`src/rtl/pattern_editor.sv`:
```
// Cursor/edit command executor for the 80x30 pattern grid: edge-armed commands, wrapping cursor,
// and a read-modify-write (or direct delete) sequence against a one-cycle-latency pattern RAM.
module pattern_editor #(
  parameter int COLS = 80,
  parameter int ROWS = 30,
  parameter int DW   = 8
) (
  input  logic          clk,
  input  logic          Reset,
  input  logic [2:0]    user_cursor,
  input  logic [1:0]    user_edit,
  output logic [6:0]    cursor_x,
  output logic [6:0]    cursor_y,
  output logic          busy,
  output logic [11:0]   ram_addr,
  input  logic [DW-1:0] ram_rdata,
  output logic [DW-1:0] ram_wdata,
  output logic          ram_we,
  output logic          edit_done
);

  typedef enum logic [1:0] {IDLE, RD, WT, WR} state_t;

  localparam logic [6:0] X_MAX = 7'(COLS - 1);
  localparam logic [6:0] Y_MAX = 7'(ROWS - 1);

  state_t      state, next_state;
  logic        arm_cur, arm_edit, dec_op;
  logic        cur_vld, edit_vld, edit_acc, move_acc;
  logic [11:0] addr_c;

  // Codes 101..111 count as "none", so they also re-arm the cursor input.
  assign cur_vld  = (user_cursor != 3'b000) && (user_cursor <= 3'b100);
  assign edit_vld = (user_edit != 2'b00);
  assign edit_acc = (state == IDLE) && arm_edit && edit_vld;
  assign move_acc = (state == IDLE) && arm_cur && cur_vld && !edit_acc;
  assign addr_c   = ({5'd0, cursor_y} << 6) + ({5'd0, cursor_y} << 4) + {5'd0, cursor_x};

  always_comb begin
    next_state = state;
    case (state)
      IDLE: if (edit_acc) next_state = (user_edit == 2'b11) ? WR : RD;
      RD:   next_state = WT;
      WT:   next_state = WR;
      WR:   next_state = IDLE;
      default: next_state = IDLE;
    endcase
  end

  always_ff @(posedge clk) begin
    if (Reset) begin
      state     <= IDLE;
      busy      <= 1'b0;
      ram_we    <= 1'b0;
      edit_done <= 1'b0;
      arm_cur   <= 1'b1;
      arm_edit  <= 1'b1;
      dec_op    <= 1'b0;
      ram_addr  <= '0;
      ram_wdata <= '0;
      cursor_x  <= '0;
      cursor_y  <= '0;
    end else begin
      state     <= next_state;
      busy      <= (next_state != IDLE);
      ram_we    <= (next_state == WR);
      edit_done <= (next_state == WR);

      if (!cur_vld)      arm_cur <= 1'b1;
      else if (move_acc) arm_cur <= 1'b0;
      if (!edit_vld)     arm_edit <= 1'b1;
      else if (edit_acc) arm_edit <= 1'b0;

      if (edit_acc) begin
        ram_addr <= addr_c;
        dec_op   <= (user_edit == 2'b10);
        if (user_edit == 2'b11) ram_wdata <= '0;
      end
      // Read data arrives during WT; the modulo wrap falls out of the DW-bit adder.
      if (state == WT) ram_wdata <= dec_op ? ram_rdata - DW'(1) : ram_rdata + DW'(1);

      if (move_acc) begin
        case (user_cursor)
          3'b001:  cursor_x <= (cursor_x == 7'd0)  ? X_MAX : cursor_x - 7'd1;
          3'b010:  cursor_x <= (cursor_x == X_MAX) ? 7'd0  : cursor_x + 7'd1;
          3'b011:  cursor_y <= (cursor_y == 7'd0)  ? Y_MAX : cursor_y - 7'd1;
          3'b100:  cursor_y <= (cursor_y == Y_MAX) ? 7'd0  : cursor_y + 7'd1;
          default: ;
        endcase
      end
    end
  end

endmodule

```
`config.mk`:
```
export PLATFORM = ihp-sg13g2
export DESIGN_NAME = pattern_editor
export DESIGN_NICKNAME = d
export VERILOG_FILES = /design/src/rtl/pattern_editor.sv
export SDC_FILE = /design/constraint.sdc
export NUM_CORES = 1
export LEC_CHECK = 0
export BUFFER_PORTS_ARGS = -buffer_cell sg13g2_buf_2
export CAP_MARGIN = 20
export CORE_MARGIN = 20
export CORE_UTILIZATION = 62
export CTS_BUF_LIST = sg13g2_buf_8 sg13g2_buf_16
export CTS_CLUSTER_SIZE = 7
export DETAILED_ROUTE_END_ITERATION = 8
export PLACE_DENSITY_LB_ADDON = 0.05
export REMOVE_ABC_BUFFERS = 1
export SYNTH_ARGS = -nofsm -noshare
export SYNTH_HDL_FRONTEND = slang
export SYNTH_SLANG_ARGS = --single-unit
export TNS_END_PERCENT = 5
```
`constraint.sdc`:
```
create_clock -name clk -period 2.9 [get_ports clk]
set_input_delay 0.435 -clock clk [delete_from_list [all_inputs] [get_ports clk]]
set_output_delay 0.435 -clock clk [all_outputs]
set_load 0.005 [all_outputs]
```
`ihp-sg13g2_excerpts/config.mk`:
```
# Excerpt of ihp-sg13g2/config.mk
# A value set with ?= is a default, which the design's own settings replace.
export DONT_USE_CELLS += \
sg13g2_lgcp_1 \
sg13g2_sighold \
sg13g2_slgcp_1 \
sg13g2_dfrbp_2
export CORE_MARGIN ?= 17.5
export PLACE_DENSITY ?= 0.65
export MIN_ROUTING_LAYER    ?= Metal2
export MAX_ROUTING_LAYER    ?= Metal5
```
`ihp-sg13g2_excerpts/tech.lef`:
```
# Excerpt of ihp-sg13g2/lef/sg13g2_tech.lef
LAYER Metal2
  TYPE ROUTING ;
  DIRECTION VERTICAL ;
  PITCH 0.48 ;
  WIDTH 0.20 ;
END Metal2
LAYER Metal3
  TYPE ROUTING ;
  DIRECTION HORIZONTAL ;
  PITCH 0.42 ;
  WIDTH 0.20 ;
END Metal3
LAYER Metal4
  TYPE ROUTING ;
  DIRECTION VERTICAL ;
  PITCH 0.48 ;
  WIDTH 0.20 ;
END Metal4
LAYER Metal5
  TYPE ROUTING ;
  DIRECTION HORIZONTAL ;
  PITCH 0.42 ;
  WIDTH 0.20 ;
END Metal5
# Excerpt of ihp-sg13g2/lef/sg13g2_stdcell.lef
SITE CoreSite
  CLASS CORE ;
  SIZE 0.48 BY 3.78 ;
END CoreSite
```
`ihp-sg13g2_excerpts/setRC.tcl`:
```
# Excerpt of ihp-sg13g2/setRC.tcl
# Resistance in kohm and capacitance in pF, per um of wire. Final timing uses extracted values instead.
set_layer_rc -layer Metal2 -resistance 2.53519E-03 -capacitance 1.69121E-04
set_layer_rc -layer Metal3 -resistance 1.54329E-03 -capacitance 1.82832E-04
set_layer_rc -layer Metal4 -resistance 6.31424E-04 -capacitance 1.66454E-04
set_layer_rc -layer Metal5 -resistance 6.84051E-04 -capacitance 8.57431E-05
set_wire_rc -signal -resistance 2.07259E-03 -capacitance 1.73072E-04
set_wire_rc -clock -resistance 2.48603E-03 -capacitance 1.44812E-04
```
`ihp-sg13g2_excerpts/cells.lib`:
```
/* Excerpt of the cell library that the flow read, with its values unchanged. Cells: for some kinds
   of gate, the type with the most instances after synthesis of run 1. It also covers part of the
   worst setup path after synthesis of run 1. Some of that path's arcs have their delay table, with
   only the index points near the path's slews and loads. Other cells, attributes and tables are
   omitted. */
/* ihp-sg13g2/lib/sg13g2_stdcell_typ_1p20V_25C.lib */
library (sg13g2_stdcell_typ_1p20V_25C) {
  delay_model : table_lookup;
  capacitive_load_unit (1,pf);
  leakage_power_unit : "1pW";
  time_unit : "1ns";
  voltage_unit : "1V";
  nom_temperature : 25;
  nom_voltage : 1.2;
  operating_conditions (sg13g2_stdcell_typ_1p20V_25C) {
    process : 1;
    temperature : 25;
    voltage : 1.2;
  }
  lu_table_template (TIMING_DELAY_7x7ds1) {
    variable_1 : input_net_transition;
    variable_2 : total_output_net_capacitance;
  }
  cell (sg13g2_a21oi_1) {
    area : 9.072;
    cell_leakage_power : 114.477;
    pin (Y) {
      direction : "output";
      function : "!((A1*A2)+B1)";
      timing () {
        related_pin : "A2";
        timing_sense : negative_unate;
        timing_type : combinational;
        cell_rise (TIMING_DELAY_7x7ds1) {
          index_1 ("0.0186, 0.0966");
          index_2 ("0.001, 0.0234");
          values ( \
            "0.0549455, 0.186451", \
            "0.0831245, 0.219637" \
          );
        }
      }
    }
    pin (A1) {
      direction : "input";
      capacitance : 0.00301392;
    }
    pin (A2) {
      direction : "input";
      capacitance : 0.00304949;
    }
    pin (B1) {
      direction : "input";
      capacitance : 0.00287829;
    }
  }
  cell (sg13g2_dfrbpq_1) {
    area : 48.9888;
    cell_leakage_power : 510.516;
    pin (Q) {
      direction : "output";
      function : "IQ";
    }
    pin (CLK) {
      direction : "input";
      capacitance : 0.00276968;
    }
    pin (D) {
      direction : "input";
      capacitance : 0.00141962;
    }
    pin (RESET_B) {
      direction : "input";
      capacitance : 0.00508666;
    }
    ff (IQ,IQN) {
      clear : "RESET_B'";
      clocked_on : "CLK";
      next_state : "D";
    }
  }
  cell (sg13g2_inv_2) {
    area : 7.2576;
    pin (Y) {
      direction : "output";
      function : "!(A)";
      timing () {
        related_pin : "A";
        timing_sense : negative_unate;
        timing_type : combinational;
        cell_fall (TIMING_DELAY_7x7ds1) {
          index_1 ("0.0966, 0.174, 0.3294");
          index_2 ("0.001, 0.0468");
          values ( \
            "0.0342181, 0.117249", \
            "0.0429622, 0.15119", \
            "0.0539328, 0.201876" \
          );
        }
      }
    }
    pin (A) {
      direction : "input";
      capacitance : 0.00567488;
    }
  }
  cell (sg13g2_nand2_1) {
    area : 7.2576;
    cell_leakage_power : 81.2456;
    pin (Y) {
      direction : "output";
      function : "!(A*B)";
    }
    pin (A) {
      direction : "input";
      capacitance : 0.00288593;
    }
    pin (B) {
      direction : "input";
      capacitance : 0.00297812;
    }
  }
  cell (sg13g2_nand3_1) {
    area : 9.072;
    pin (Y) {
      direction : "output";
      function : "!(A*B*C)";
      timing () {
        related_pin : "B";
        timing_sense : negative_unate;
        timing_type : combinational;
        cell_fall (TIMING_DELAY_7x7ds1) {
          index_1 ("0.0186, 0.0966");
          index_2 ("0.001, 0.0234");
          values ( \
            "0.0533148, 0.188643", \
            "0.0793009, 0.223065" \
          );
        }
      }
    }
    pin (A) {
      direction : "input";
      capacitance : 0.00287977;
    }
    pin (B) {
      direction : "input";
      capacitance : 0.00300949;
    }
    pin (C) {
      direction : "input";
      capacitance : 0.00297917;
    }
  }
  cell (sg13g2_nor2_1) {
    area : 7.2576;
    cell_leakage_power : 82.9235;
    pin (Y) {
      direction : "output";
      function : "!(A+B)";
    }
    pin (A) {
      direction : "input";
      capacitance : 0.00304068;
    }
    pin (B) {
      direction : "input";
      capacitance : 0.00291906;
    }
  }
  cell (sg13g2_nor3_2) {
    area : 16.3296;
    pin (Y) {
      direction : "output";
      function : "!(A+B+C)";
      timing () {
        related_pin : "B";
        timing_sense : negative_unate;
        timing_type : combinational;
        cell_rise (TIMING_DELAY_7x7ds1) {
          index_1 ("0.0966, 0.174");
          index_2 ("0.001, 0.0468, 0.078");
          values ( \
            "0.0892436, 0.298488, 0.43628", \
            "0.103805, 0.324675, 0.46273" \
          );
        }
      }
    }
    pin (A) {
      direction : "input";
      capacitance : 0.00575969;
    }
    pin (B) {
      direction : "input";
      capacitance : 0.0057518;
    }
    pin (C) {
      direction : "input";
      capacitance : 0.00557185;
    }
  }
  cell (sg13g2_o21ai_1) {
    area : 9.072;
    pin (Y) {
      direction : "output";
      function : "!((A1+A2)*B1)";
      timing () {
        related_pin : "A1";
        timing_sense : negative_unate;
        timing_type : combinational;
        cell_rise (TIMING_DELAY_7x7ds1) {
          index_1 ("0.0186, 0.0966, 0.174");
          index_2 ("0.001, 0.0234");
          values ( \
            "0.0668415, 0.223627", \
            "0.0953483, 0.256032", \
            "0.113884, 0.283765" \
          );
        }
      }
    }
    pin (A1) {
      direction : "input";
      capacitance : 0.00337155;
    }
    pin (A2) {
      direction : "input";
      capacitance : 0.0033406;
    }
    pin (B1) {
      direction : "input";
      capacitance : 0.00320963;
    }
  }
  cell (sg13g2_or4_1) {
    area : 14.5152;
    pin (X) {
      direction : "output";
      function : "(A+B+C+D)";
      timing () {
        related_pin : "B";
        timing_sense : positive_unate;
        timing_type : combinational;
        cell_fall (TIMING_DELAY_7x7ds1) {
          index_1 ("0.0186, 0.0966");
          index_2 ("0.001, 0.0234, 0.039");
          values ( \
            "0.181325, 0.268258, 0.309495", \
            "0.207851, 0.294941, 0.336359" \
          );
        }
      }
    }
    pin (A) {
      direction : "input";
      capacitance : 0.00258785;
    }
    pin (B) {
      direction : "input";
      capacitance : 0.00249715;
    }
    pin (C) {
      direction : "input";
      capacitance : 0.00246439;
    }
    pin (D) {
      direction : "input";
      capacitance : 0.00238229;
    }
  }
}
```
**Use of the excerpt's cells after synthesis of run 1**

Instances and area:

| cell type | number | area (um^2) |
|---|---|---|
| nor2_1 | 47 | 341.1 |
| dfrbpq_1 | 41 | 2008.5 |
| a21oi_1 | 38 | 344.7 |
| nand2_1 | 36 | 261.3 |
| o21ai_1 | 31 | 281.2 |
| nand3_1 | 17 | 154.2 |
| inv_2 | 3 | 21.8 |
| nor3_2 | 2 | 32.7 |
| or4_1 | 1 | 14.5 |
| other types (26) | 165 | 1881.0 |
| all cells | 381 | 5341.0 |

**Worst setup path after synthesis of run 1, arc by arc**

Ideal clock, no wire load.

- Path kind: input to register
- Arrival at the input port: 0.4350 ns

Arc by arc:

| cell type | timing arc | edge in and out | input transition (ns) | fanout | load capacitance (pF) | cell delay (ns) |
|---|---|---|---|---|---|---|
| o21ai_1 | A1->Y | fall->rise | 0.0000 | 1 | 0.0031 | 0.0748 |
| nand3_1 | B->Y | rise->fall | 0.0663 | 5 | 0.0174 | 0.1721 |
| nor3_2 | B->Y | fall->rise | 0.1657 | 8 | 0.0299 | 0.2409 |
| inv_2 | A->Y | rise->fall | 0.2274 | 3 | 0.0086 | 0.0668 |
| or4_1 | B->X | fall->fall | 0.0503 | 1 | 0.0030 | 0.1999 |
| a21oi_1 | A2->Y | fall->rise | 0.0422 | 1 | 0.0014 | 0.0659 |

- Arrival: 1.2553 ns
- Required time: 2.7738 ns
- Slack: 1.5186 ns

==> impl_results.md, run 1 <==
* Outcome: completed
* Initial antenna violation count at 0
* Multi-input gate area at 0.002881 mm²
* Yosys warnings at 1
* Layout Nets at ~500
* Die width at between 100 and 150 µm
* Detailed Route Iter0 Violations at about 180
* Critical Path RT at 2.95 ns
* Crit path max-delay family: compound AO/OA/AOI/OAI gates
* Hold crit path type: flop to flop
* Worst slew margin at about 87%
* Later-pin clock latency in the skew report at between 0.15 and 0.2 ns
* Register bit total from synthesis at 41
* Vias/cell at slightly below 6
* GR Overflow Total at 0
* Mean routed wirelength per cell at 21.17 µm
* Fill count at approximately 380
* Die ar. at 0.01764 mm²
* WP data arrival at ~1.6 ns
* Post-Syn Instances at roughly 380
* Worst slew pin tran at between 0.3 and 0.4 ns
* GRT Util Overall at 8.059%
* CTS resizes at 0
* Cell Pwr Density at between 200 and 250 mW/mm²
* Post-synthesis simple-gate area fraction at roughly 26%
* Final antenna-violating net count at 0
* CTS tree: done
* Hold_sp: ram_addr[7]$_SDFFE_PP0P_
* Setup violators final at 0
* Max Cap Violations at 0
* Area contributors post-synth: dfrbpq_1 (38%), a21oi_1 (6.5%), nor2_1 (6.4%)
* Final wirelength at between 10 and 15 mm
* Commonest non-fill, non-tap cell in the layout: buf_2
* Fmax achieved at about 0.64 GHz
* Seq/Total Area, Yosys at a little under two fifths
* Tap cells at 0
* RSZ-0062 raised after global routing: false
* Die height at roughly 130 µm
* Total power draw at between 1 and 1.5 mW
* Largest fanout on the critical path at 8
* Final hold slack at between 0.2 and 0.3 ns
* Critical path endpoint category: flop
* Worst path bufs/invs at 1
* ANT cells at 0
* CTS max path bufs at 2
* Largest net degree at the start of global routing at 9
* Fin. max-slew vios at 0
* Synth top area share at 37.61%
* Final worst slack at around 1.3 ns
* First-pass GRT wire length at 16.53 mm
* Fin crit period at approximately 1.6 ns
* CP Class: flop to flop
* Synth area leader: dfrbpq_1
* Slowest Stage Delay on Critical Path at ~0.23 ns
* Commonest non-fill, non-tap cells in the layout: buf_2 (51), nor2_1 (47), dfrbpq_1 (41), tiehi (41), a21oi_1 (38)
* # DRC at 0
* Mapped Area at 0.005342 mm²
* Setup Skew at 0.004513 ns
* Rows at 23
* CP Launch Point: cursor_y[1]$_SDFFE_PP0P_
* Pins over their fanout limit at 0
* Gp weighted congestion at ~0.51
* Fin. Hold Viols at 0
* Mux cell area share after synthesis at ~1.4%
* H-tree depth at 3
* CORE AREA at just over 0.008 mm²
* Syn avg cell area at 14.02 µm²
* RR Startpoint: cursor_y[1]$_SDFFE_PP0P_
* Number of library cell types mapped by synthesis at 35
* Ratio of cells with drive above 1 in the final layout at approximately 14%
* Hold_buf cts at 0
* Starting density of the core at 66.32%
* Number of global-route vias before repair at 2820
* Startpoint Class: flop
* Most used cell, CP: a21oi_2
* Post-place setup slack at 1.242 ns
* Post-CTS setup buffer count at 0
* P_leak at 144.3 nW
* Clock-pin slew on the worst setup and hold paths at ~0.030 ns
* Placed Area at between 0.005 and 0.006 mm²
* Hpwl dp at roughly 8.1 mm
* Finished layout cell area at between 0.006 and 0.007 mm²
* Cts bufs inserted at 9
* Largest family of logic cells by synthesized area: simple AND/OR/NAND/NOR gates
* Register area at around 0.0020 mm²
* IO buf count at just over 50
* I/O pin total at between 50 and 60
* Period utilization at 53.52%
* CTS sink cnt at 41
* Compound-Gate Fraction of Synth Area at roughly a fifth
* Root Buffer: buf_8
* Post-route setup TNS at 0 ns
* Worst VDD drop at 4.761 mV
* Slowest stage cell, crit path: dfrbpq_1
* XOR/XNOR Fraction of Synth Area at 7.881%
* Layout area overhead at 16.34%
* Main flop type after synthesis: dfrbpq_1
* Worst path cell trace: buf_1 -> nand2_1 -> a21oi_2 -> or3_1 -> a21oi_2 -> a221oi_1 -> mux2_1 -> nand3b_1
* First-pass iteration count of the detailed router at 4
* DR vias at between 2000 and 3000
final timing paths:
path,end,slack (ns),depth (start not counted)
worst max-delay path,ram_addr[10]$_SDFFE_PP0P_,1.35,8
worst min-delay path,ram_addr[7]$_SDFFE_PP0P_,0.29,2
worst max register to register,ram_addr[10]$_SDFFE_PP0P_,1.35,8
worst min register to register,ram_addr[7]$_SDFFE_PP0P_,0.29,2
logic make-up (layout without fill, tap and decap cells):
kind of cell,count (synthesis),count (layout)
and+or+nand+nor,157,157
AOI/OAI and AO/OA,101,101
buffers and inverters,48,114
DFF,41,41
xor gates and xnor gates,29,29
muxes,4,4
other,1,41
registers in the layout, summed over array words and instances, names as in the netlist:
name       flops
arm_cur        1
arm_edit       1
busy           1
cursor_x       7
cursor_y       7
dec_op         1
edit_done      1
ram_addr      12
ram_wdata      8
state          2
worst register-to-register path: cells and delay by family, from the launching register on:
kind / cells / stage delay [ns]
AO/OA/AOI/OAI: 3 / 0.42
AND/OR/NAND/NOR: 3 / 0.41
flip-flops: 1 / 0.23
buffers and inverters: 1 / 0.19
multiplexers: 1 / 0.19
Yosys cell counts, drive strengths merged (9+ instances only):
cell type  count
nor2          49
inv           18
o21ai         31
nor3          11
nand3         17
a221oi         9
buf           30
xnor2         21
a22oi         15
a21oi         40
nand2         36
dfrbpq        41
cell type report:
class                   instances  area share (%)
tie cells                      41           4.788
multi-input cells             291           46.36
inverters                      18           1.664
flip-flops and latches         41           32.32
clock buffers                   9           3.416
repair buffers                 80           10.83
clock inverters                 7          0.6131
power by group:
| part | switching [mW] | internal (mW) |
|---|---|---|
| Clock | 0.157 | 0.235 |
| Combinational | 0.149 | 0.100 |
| Sequential | 0.0244 | 0.823 |
| Total | 0.330 | 1.16 |
layer usage:
metal | GRT usage (%) | routed length, µm
Metal5 | 0 | 0
Metal4 | 0.2411 | 304
Metal3 | 12.52 | 4574
Metal2 | 20.52 | 5431
per-stage QoR:
| stage | instances | util (%) |
|---|---|---|
| after floorplan | 391 | - |
| after global placement | 471 | 74.05 |
| after detailed placement | 471 | 74.05 |
| after CTS | 487 | 77.16 |
| after global routing | 487 | 77.16 |
| final | 487 | 77.16 |
No activity file was read; power rests on OpenSTA's default activity.
==> run 2: changes to the inputs <==
CORE_UTILIZATION = 52   (was 62)
clock period = 1.3 ns   (was 2.9 ns; I/O delays follow)
==> impl_results.md, run 2 (synthesis results as in run 1) <==
* Post-route setup TNS at 0 ns (unchanged)
* Tap cells at 0 (unchanged)
* Critical R2R Capture: ram_addr[10]$_SDFFE_PP0P_
* GR Overflow Total at 0 (unchanged)
* Largest register by flop count: ram_addr
* Outcome: completed
* FF-to-FF path depth at 6 (-2)
* Vias/cell at 5.658 (-3.8%)
* Final wirelength at 10.68 mm (+3.6%)
* CTS tree: done
* Worst Setup EP: ram_addr[10]$_SDFFE_PP0P_
* Setup Skew at 0.004143 ns (-0.0003702 ns)
* P_leak at 239.9 nW (+66%)
* Worst slew margin at 90.84% (+3.7 points)
* Rows at 26 (+13%)
* Critical path endpoint category: flop
* Period utilization at 96.64% (+43 points)
* Post-place setup slack at 0.007106 ns (-1.235 ns)
* Total power draw at 3.347 mW (+120%)
* CP Class: flop to flop
* Fin. Hold Viols at 0 (unchanged)
* Later-pin clock latency in the skew report at 0.17 ns (about the same)
* Max Cap Violations at 0 (unchanged)
* Final worst slack at 0.04367 ns (-1.304 ns)
* Worst VDD drop at 11.08 mV (+130%)
* CTS sink cnt at 41 (unchanged)
* CORE AREA at 0.009907 mm² (+23%)
* CTS max path bufs at 2 (unchanged)
* Placed Area at 0.006207 mm² (+4.1%)
* Final hold slack at 0.2261 ns (-0.06861 ns)
* Core Util, Final at 66.50% (-11 points)
* Largest fanout on the critical path at 8 (unchanged)
* Hold crit path type: primary input to flop
* Fin. max-slew vios at 0 (unchanged)
* Non-filler cells, final at 527 (+8.2%)
* Starting density of the core at 53.92% (-12 points)
* Gp weighted congestion at 0.4932 (-3.2%)
* Commonest non-fill, non-tap cell in the layout: buf_2
* Detailed Route Iter0 Violations at 175 (-2.2%)
* Die width at 141.4 µm (+6.4%)
* Finished layout cell area at 0.006588 mm² (+6.0%)
* ANT cells at 0 (unchanged)
* # DRC at 0 (unchanged)
* I/O pin total at 52 (unchanged)
* Number of flip-flops in the largest register at 12 (unchanged)
* CP Launch Point: cursor_y[2]$_SDFFE_PP0P_
* Top flop regs: ram_addr (12), ram_wdata (8)
* RSZ-0062 raised after global routing: true
* WP data arrival at 1.31 ns (-0.29 ns)
* Final antenna-violating net count at 0 (unchanged)
* Ratio of cells with drive above 1 in the final layout at 18.03% (+3.7 points)
* R2r setup slk at 0.04 ns (-1.30 ns)
* Die height at 141.4 µm (+6.4%)
* Root Buffer: buf_8
* Initial antenna violation count at 0 (unchanged)
* First-pass iteration count of the detailed router at 4 (unchanged)
* Placed cells at 503 (+6.8%)
* Mean routed wirelength per cell at 20.27 µm (-4.2%)
* Fill count at 513 (+34%)
* DR vias at 2982 (+4.1%)
* Layout Nets at 537 (+8.0%)
* Fin crit period at 1.256 ns (-0.2957 ns)
* Critical Path RT at 1.36 ns (-1.59 ns)
* Clock-pin slew on the worst setup and hold paths at 0.03 ns (about the same)
* Cts bufs inserted at 9 (unchanged)
* Largest net degree at the start of global routing at 9 (unchanged)
* Hpwl dp at 8.549 mm (+5.3%)
* Cell Pwr Density at 508.0 mW/mm² (+110%)
* Worst slew pin tran at 0.2298 ns (-0.09280 ns)
* Setup violators final at 0 (unchanged)
* Pins over their fanout limit at 0 (unchanged)
* Die ar. at 0.01998 mm² (+13%)
* Commonest non-fill, non-tap cells in the layout: buf_2 (60), buf_1 (57), nor2_1 (45)
* RR Startpoint: cursor_y[2]$_SDFFE_PP0P_
* Number of global-route vias before repair at 2834 (+0.50%)
* H-tree depth at 3 (unchanged)
* Layout area overhead at 23.34%
* IO buf count at 51 (unchanged)
* GRT Util Overall at 7.211% (-0.85 points)
* Fmax achieved at 0.7960 GHz (+24%)
* Startpoint Class: flop
* Hold_buf cts at 0 (unchanged)
* First-pass GRT wire length at 16.73 mm (+1.2%)
==> run 2: cell types whose count changed in the layout (fill, tap and decap cells not counted), sizes merged <==
cell and change:
buf +40
==> run 2: layout make-up <==
cell class	count	area [µm²]	share of cell area, %
clock buffer	9	212.3	3.222
clock inverter	7	38.10	0.5784
inverter	18	103.4	1.570
multi-input combinational	291	2916	44.26
sequential	41	2019	30.65
tie	41	297.6	4.517
timing repair buffer	120	1002	15.20
==> run 2: worst max-delay path: stages (launching register included) <==
cell      delay, ns
dfrbpq_2       0.23
buf_4          0.14
xor2_1         0.23
a21oi_2        0.11
a221oi_1       0.19
mux2_1         0.20
nand3b_1       0.04
==> run 2: where the power goes <==
part	total, mW	switching [mW]	internal, mW
registers	1.89	0.0506	1.84
logic	0.595	0.340	0.255
clock network	0.863	0.338	0.524
total	3.35	0.729	2.62
==> run 2: worst min path at each step <==
| stage | from | end | slack, ns | cells after the start |
|---|---|---|---|---|
| after CTS | Reset | cursor_x[3]$_SDFFE_PP0P_ | 0.22 | 2 |
| final | Reset | cursor_x[3]$_SDFFE_PP0P_ | 0.23 | 2 |
| after global placement | ram_addr[0]$_SDFFE_PP0P_ | ram_addr[0]$_SDFFE_PP0P_ | 0.29 | 2 |
| after floorplan | Reset | busy$_SDFF_PP0_ | 0.25 | 1 |
| after detailed placement | ram_addr[0]$_SDFFE_PP0P_ | ram_addr[0]$_SDFFE_PP0P_ | 0.29 | 2 |
| after global routing | Reset | cursor_x[3]$_SDFFE_PP0P_ | 0.23 | 2 |
==> run 2: timing repair <==
action | CTS | global route
resized for setup | 2 | 18
endpoints found under the setup margin | 2 | 10
pin swaps | 0 | 18
setup buffers | 0 | 8
==> run 2: per-layer routing <==
layer / wire (µm) / track usage, % / vias to the layer above / part of all wire [%]
Metal1: - / - / 1597 / -
Metal2: 5506 / 18.06 / 1300 / 52
Metal3: 4756 / 11.58 / 85 / 45
Metal4: 418 / 0 / 0 / 3.9
Metal5: 0 / 0 / - / 0
==> run 3: changes to the inputs <==
BUFFER_PORTS_ARGS = default   (was -buffer_cell sg13g2_buf_2)
CAP_MARGIN = 15   (was 20)
CORE_UTILIZATION = 65   (was 52)
DONT_BUFFER_PORTS = 1   (was default)
clock period = 1.6 ns   (was 1.3 ns; I/O delays follow)
==> impl_results.md, run 3 (synthesis results as in run 1) <==
* Post-CTS setup buffer count at 0 (unchanged)
* Clock-pin slew on the worst setup and hold paths at 0.03 ns (about the same)
* Period utilization at 89.72% (-6.9 points)
* Die width at 130.7 µm (-7.6%)
* Slowest Stage Delay on Critical Path at 0.28 ns (+0.05 ns)
* Sequential power share at 58.8% (+2.4 points)
* Starting density of the core at 68.09% (+14 points)
* H-tree depth at 3 (unchanged)
* Max Cap Violations at 0 (unchanged)
* WL Metal4 at 223 µm (-47%)
* First-pass GRT wire length at 16.14 mm (-3.5%)
* Die ar. at 0.01707 mm² (-15%)
* WP depth at 8 (+2)
* Share of total power in the clock network at 26.8% (+1.0 points)
* Worst slew pin tran at 0.3381 ns (+0.1083 ns)
* FF-to-FF path depth at 8 (+2)
* Commonest non-fill, non-tap cells in the layout: nor2_1 (47), dfrbpq_1 (41), tiehi (41)
* Register area at 0.002009 mm² (-0.54%)
* Placed Area at 0.005525 mm² (-11%)
* Largest register by flop count: ram_addr
* Fin. max-slew vios at 0 (unchanged)
* Die height at 130.7 µm (-7.6%)
* Tap cells at 0 (unchanged)
* CP Class: flop to flop
* Fin. Hold Viols at 0 (unchanged)
* CTS max path bufs at 2 (unchanged)
* Hold depth at 1 (-1)
* Final wirelength at 9.906 mm (-7.3%)
* Outcome: completed
* Gp weighted congestion at 0.5333 (+8.1%)
* RR Startpoint: cursor_y[2]$_SDFFE_PP0P_
* Routed wl Metal3 at 4.288 mm (-9.8%)
* Setup Skew at 0.004101 ns (-0.00004149 ns)
* Root Buffer: buf_8
* RSZ-0062 raised after global routing: false
* Post-place setup slack at 0.1601 ns (+0.1530 ns)
* IO buf count at 0 (-100%)
* Layout area overhead at 8.118%
* GRT Util Overall at 8.116% (+0.91 points)
* Rows at 23 (-12%)
* First-pass iteration count of the detailed router at 4 (unchanged)
* Vias/cell at 6.153 (+8.7%)
* Final worst slack at 0.1645 ns (+0.1208 ns)
* CP Launch Point: cursor_y[2]$_SDFFE_PP0P_
* Fill count at 381 (-26%)
* Worst path bufs/invs at 3 (+2)
* Fmax achieved at 0.6966 GHz (-12%)
* Multi-input gate area at 0.002881 mm² (-1.2%)
* Number of global-route vias before repair at 2615 (-7.7%)
* Post-route setup TNS at 0 ns (unchanged)
* I/O pin total at 52 (unchanged)
* # DRC at 0 (unchanged)
* Critical path endpoint category: flop
* Final antenna-violating net count at 0 (unchanged)
* Finished layout cell area at 0.005775 mm² (-12%)
* Sw frac at 21.40% (-0.37 points)
* P_leak at 153.8 nW (-36%)
* Total power draw at 2.625 mW (-22%)
* WP data arrival at 1.47 ns (+0.16 ns)
* Critical Path RT at 1.64 ns (+0.28 ns)
* Cell Pwr Density at 454.5 mW/mm² (-11%)
* Detailed Route Iter0 Violations at 156 (-11%)
* Initial antenna violation count at 0 (unchanged)
* Hold_buf cts at 0 (unchanged)
* Hold_sp: Reset
* Cts bufs inserted at 9 (unchanged)
* Crit path max-delay family: simple AND/OR/NAND/NOR gates
* Startpoint Class: flop
* CTS resizes at 0 (-2)
* Number of flip-flops in the largest register at 12 (unchanged)
* Slowest stage cell, crit path: nor4_1
* Setup violators final at 0 (unchanged)
* Hpwl dp at 7.763 mm (-9.2%)
* ANT cells at 0 (unchanged)
* DR vias at 2701 (-9.4%)
* Worst VDD drop at 3.448 mV (-69%)
* Internal at 2.063 mW (-21%)
* Commonest non-fill, non-tap cell in the layout: nor2_1
* Most used cell, CP: buf_1
* Largest fanout on the critical path at 8 (unchanged)
* CORE AREA at 0.007845 mm² (-21%)
* Fin crit period at 1.436 ns (+0.1792 ns)
* Power share of the combinational group at 14.4% (-3.4 points)
* Pins over their fanout limit at 0 (unchanged)
* Largest net degree at the start of global routing at 37 (+28)
* Worst path cell trace: buf_1 -> buf_1 -> buf_1 -> nor4_1 -> a21oi_1 -> a22oi_1 -> nor2_1 -> nor3_1
* CTS tree: done
* Sw power at 0.5616 mW (-23%)
* Top flop regs: ram_addr (12), ram_wdata (8)
* Later-pin clock latency in the skew report at 0.17 ns (about the same)
* Hold crit path type: primary input to flop
* Ratio of cells with drive above 1 in the final layout at 4.556% (-13 points)
* GR Overflow Total at 0 (unchanged)
* Worst slew margin at 86.52% (-4.3 points)
* Layout Nets at 449 (-16%)
* Routed length on Metal2 at 5.395 mm (-2.0%)
* CTS sink cnt at 41 (unchanged)
* Mean routed wirelength per cell at 22.56 µm (+11%)
## run 3: cell types whose count changed in the layout (fill, tap and decap cells not counted), sizes merged
cell | previous run | this run
buf | 129 | 41
## run 3: routing by layer
layer / vias to the layer above / track usage, % / share of wire, %
Metal1: 1421 / - / -
Metal2: 1236 / 21.03 / 54
Metal3: 44 / 12.45 / 43
Metal4: 0 / 0.1102 / 2.3
Metal5: - / 0 / 0
## run 3: worst paths after layout
kind | end | slack, ns
worst max-delay path | cursor_y[5]$_SDFFE_PP0P_ | 0.16
worst min-delay path | ram_addr[2]$_SDFFE_PP0P_ | 0.13
worst max register to register | cursor_y[5]$_SDFFE_PP0P_ | 0.16
worst min register to register | ram_addr[0]$_SDFFE_PP0P_ | 0.31
## run 3: per-stage QoR
| step | instances | hold slack (ns) | utilization, % |
|---|---|---|---|
| 2_1_floorplan | 391 | 0.2741 | - |
| 3_3_place_gp | 423 | 0.2997 | 70.42 |
| 3_5_place_dp | 423 | 0.3100 | 70.42 |
| 4_1_cts | 439 | 0.1263 | 73.61 |
| 5_1_grt | 439 | 0.1186 | 73.61 |
| 6_report | 439 | 0.1273 | 73.61 |
## run 3: power by group through the flow
stage / Combinational (mW) / Clock (mW) / Sequential [mW]
2_1_floorplan: 0.260 / 0 / 1.56
3_3_place_gp: 0.365 / 0 / 1.56
3_5_place_dp: 0.370 / 0 / 1.56
4_1_cts: 0.373 / 0.714 / 1.55
5_1_grt: 0.421 / 0.749 / 1.55
6_report: 0.379 / 0.702 / 1.54
## run 3: cell type report
type / instances / area share [%]
sequential: 41 / 34.78
inverter: 18 / 1.791
clock buffer: 9 / 3.676
timing repair buffer: 32 / 4.053
tie: 41 / 5.152
multi-input combinational: 291 / 49.89
clock inverter: 7 / 0.6598
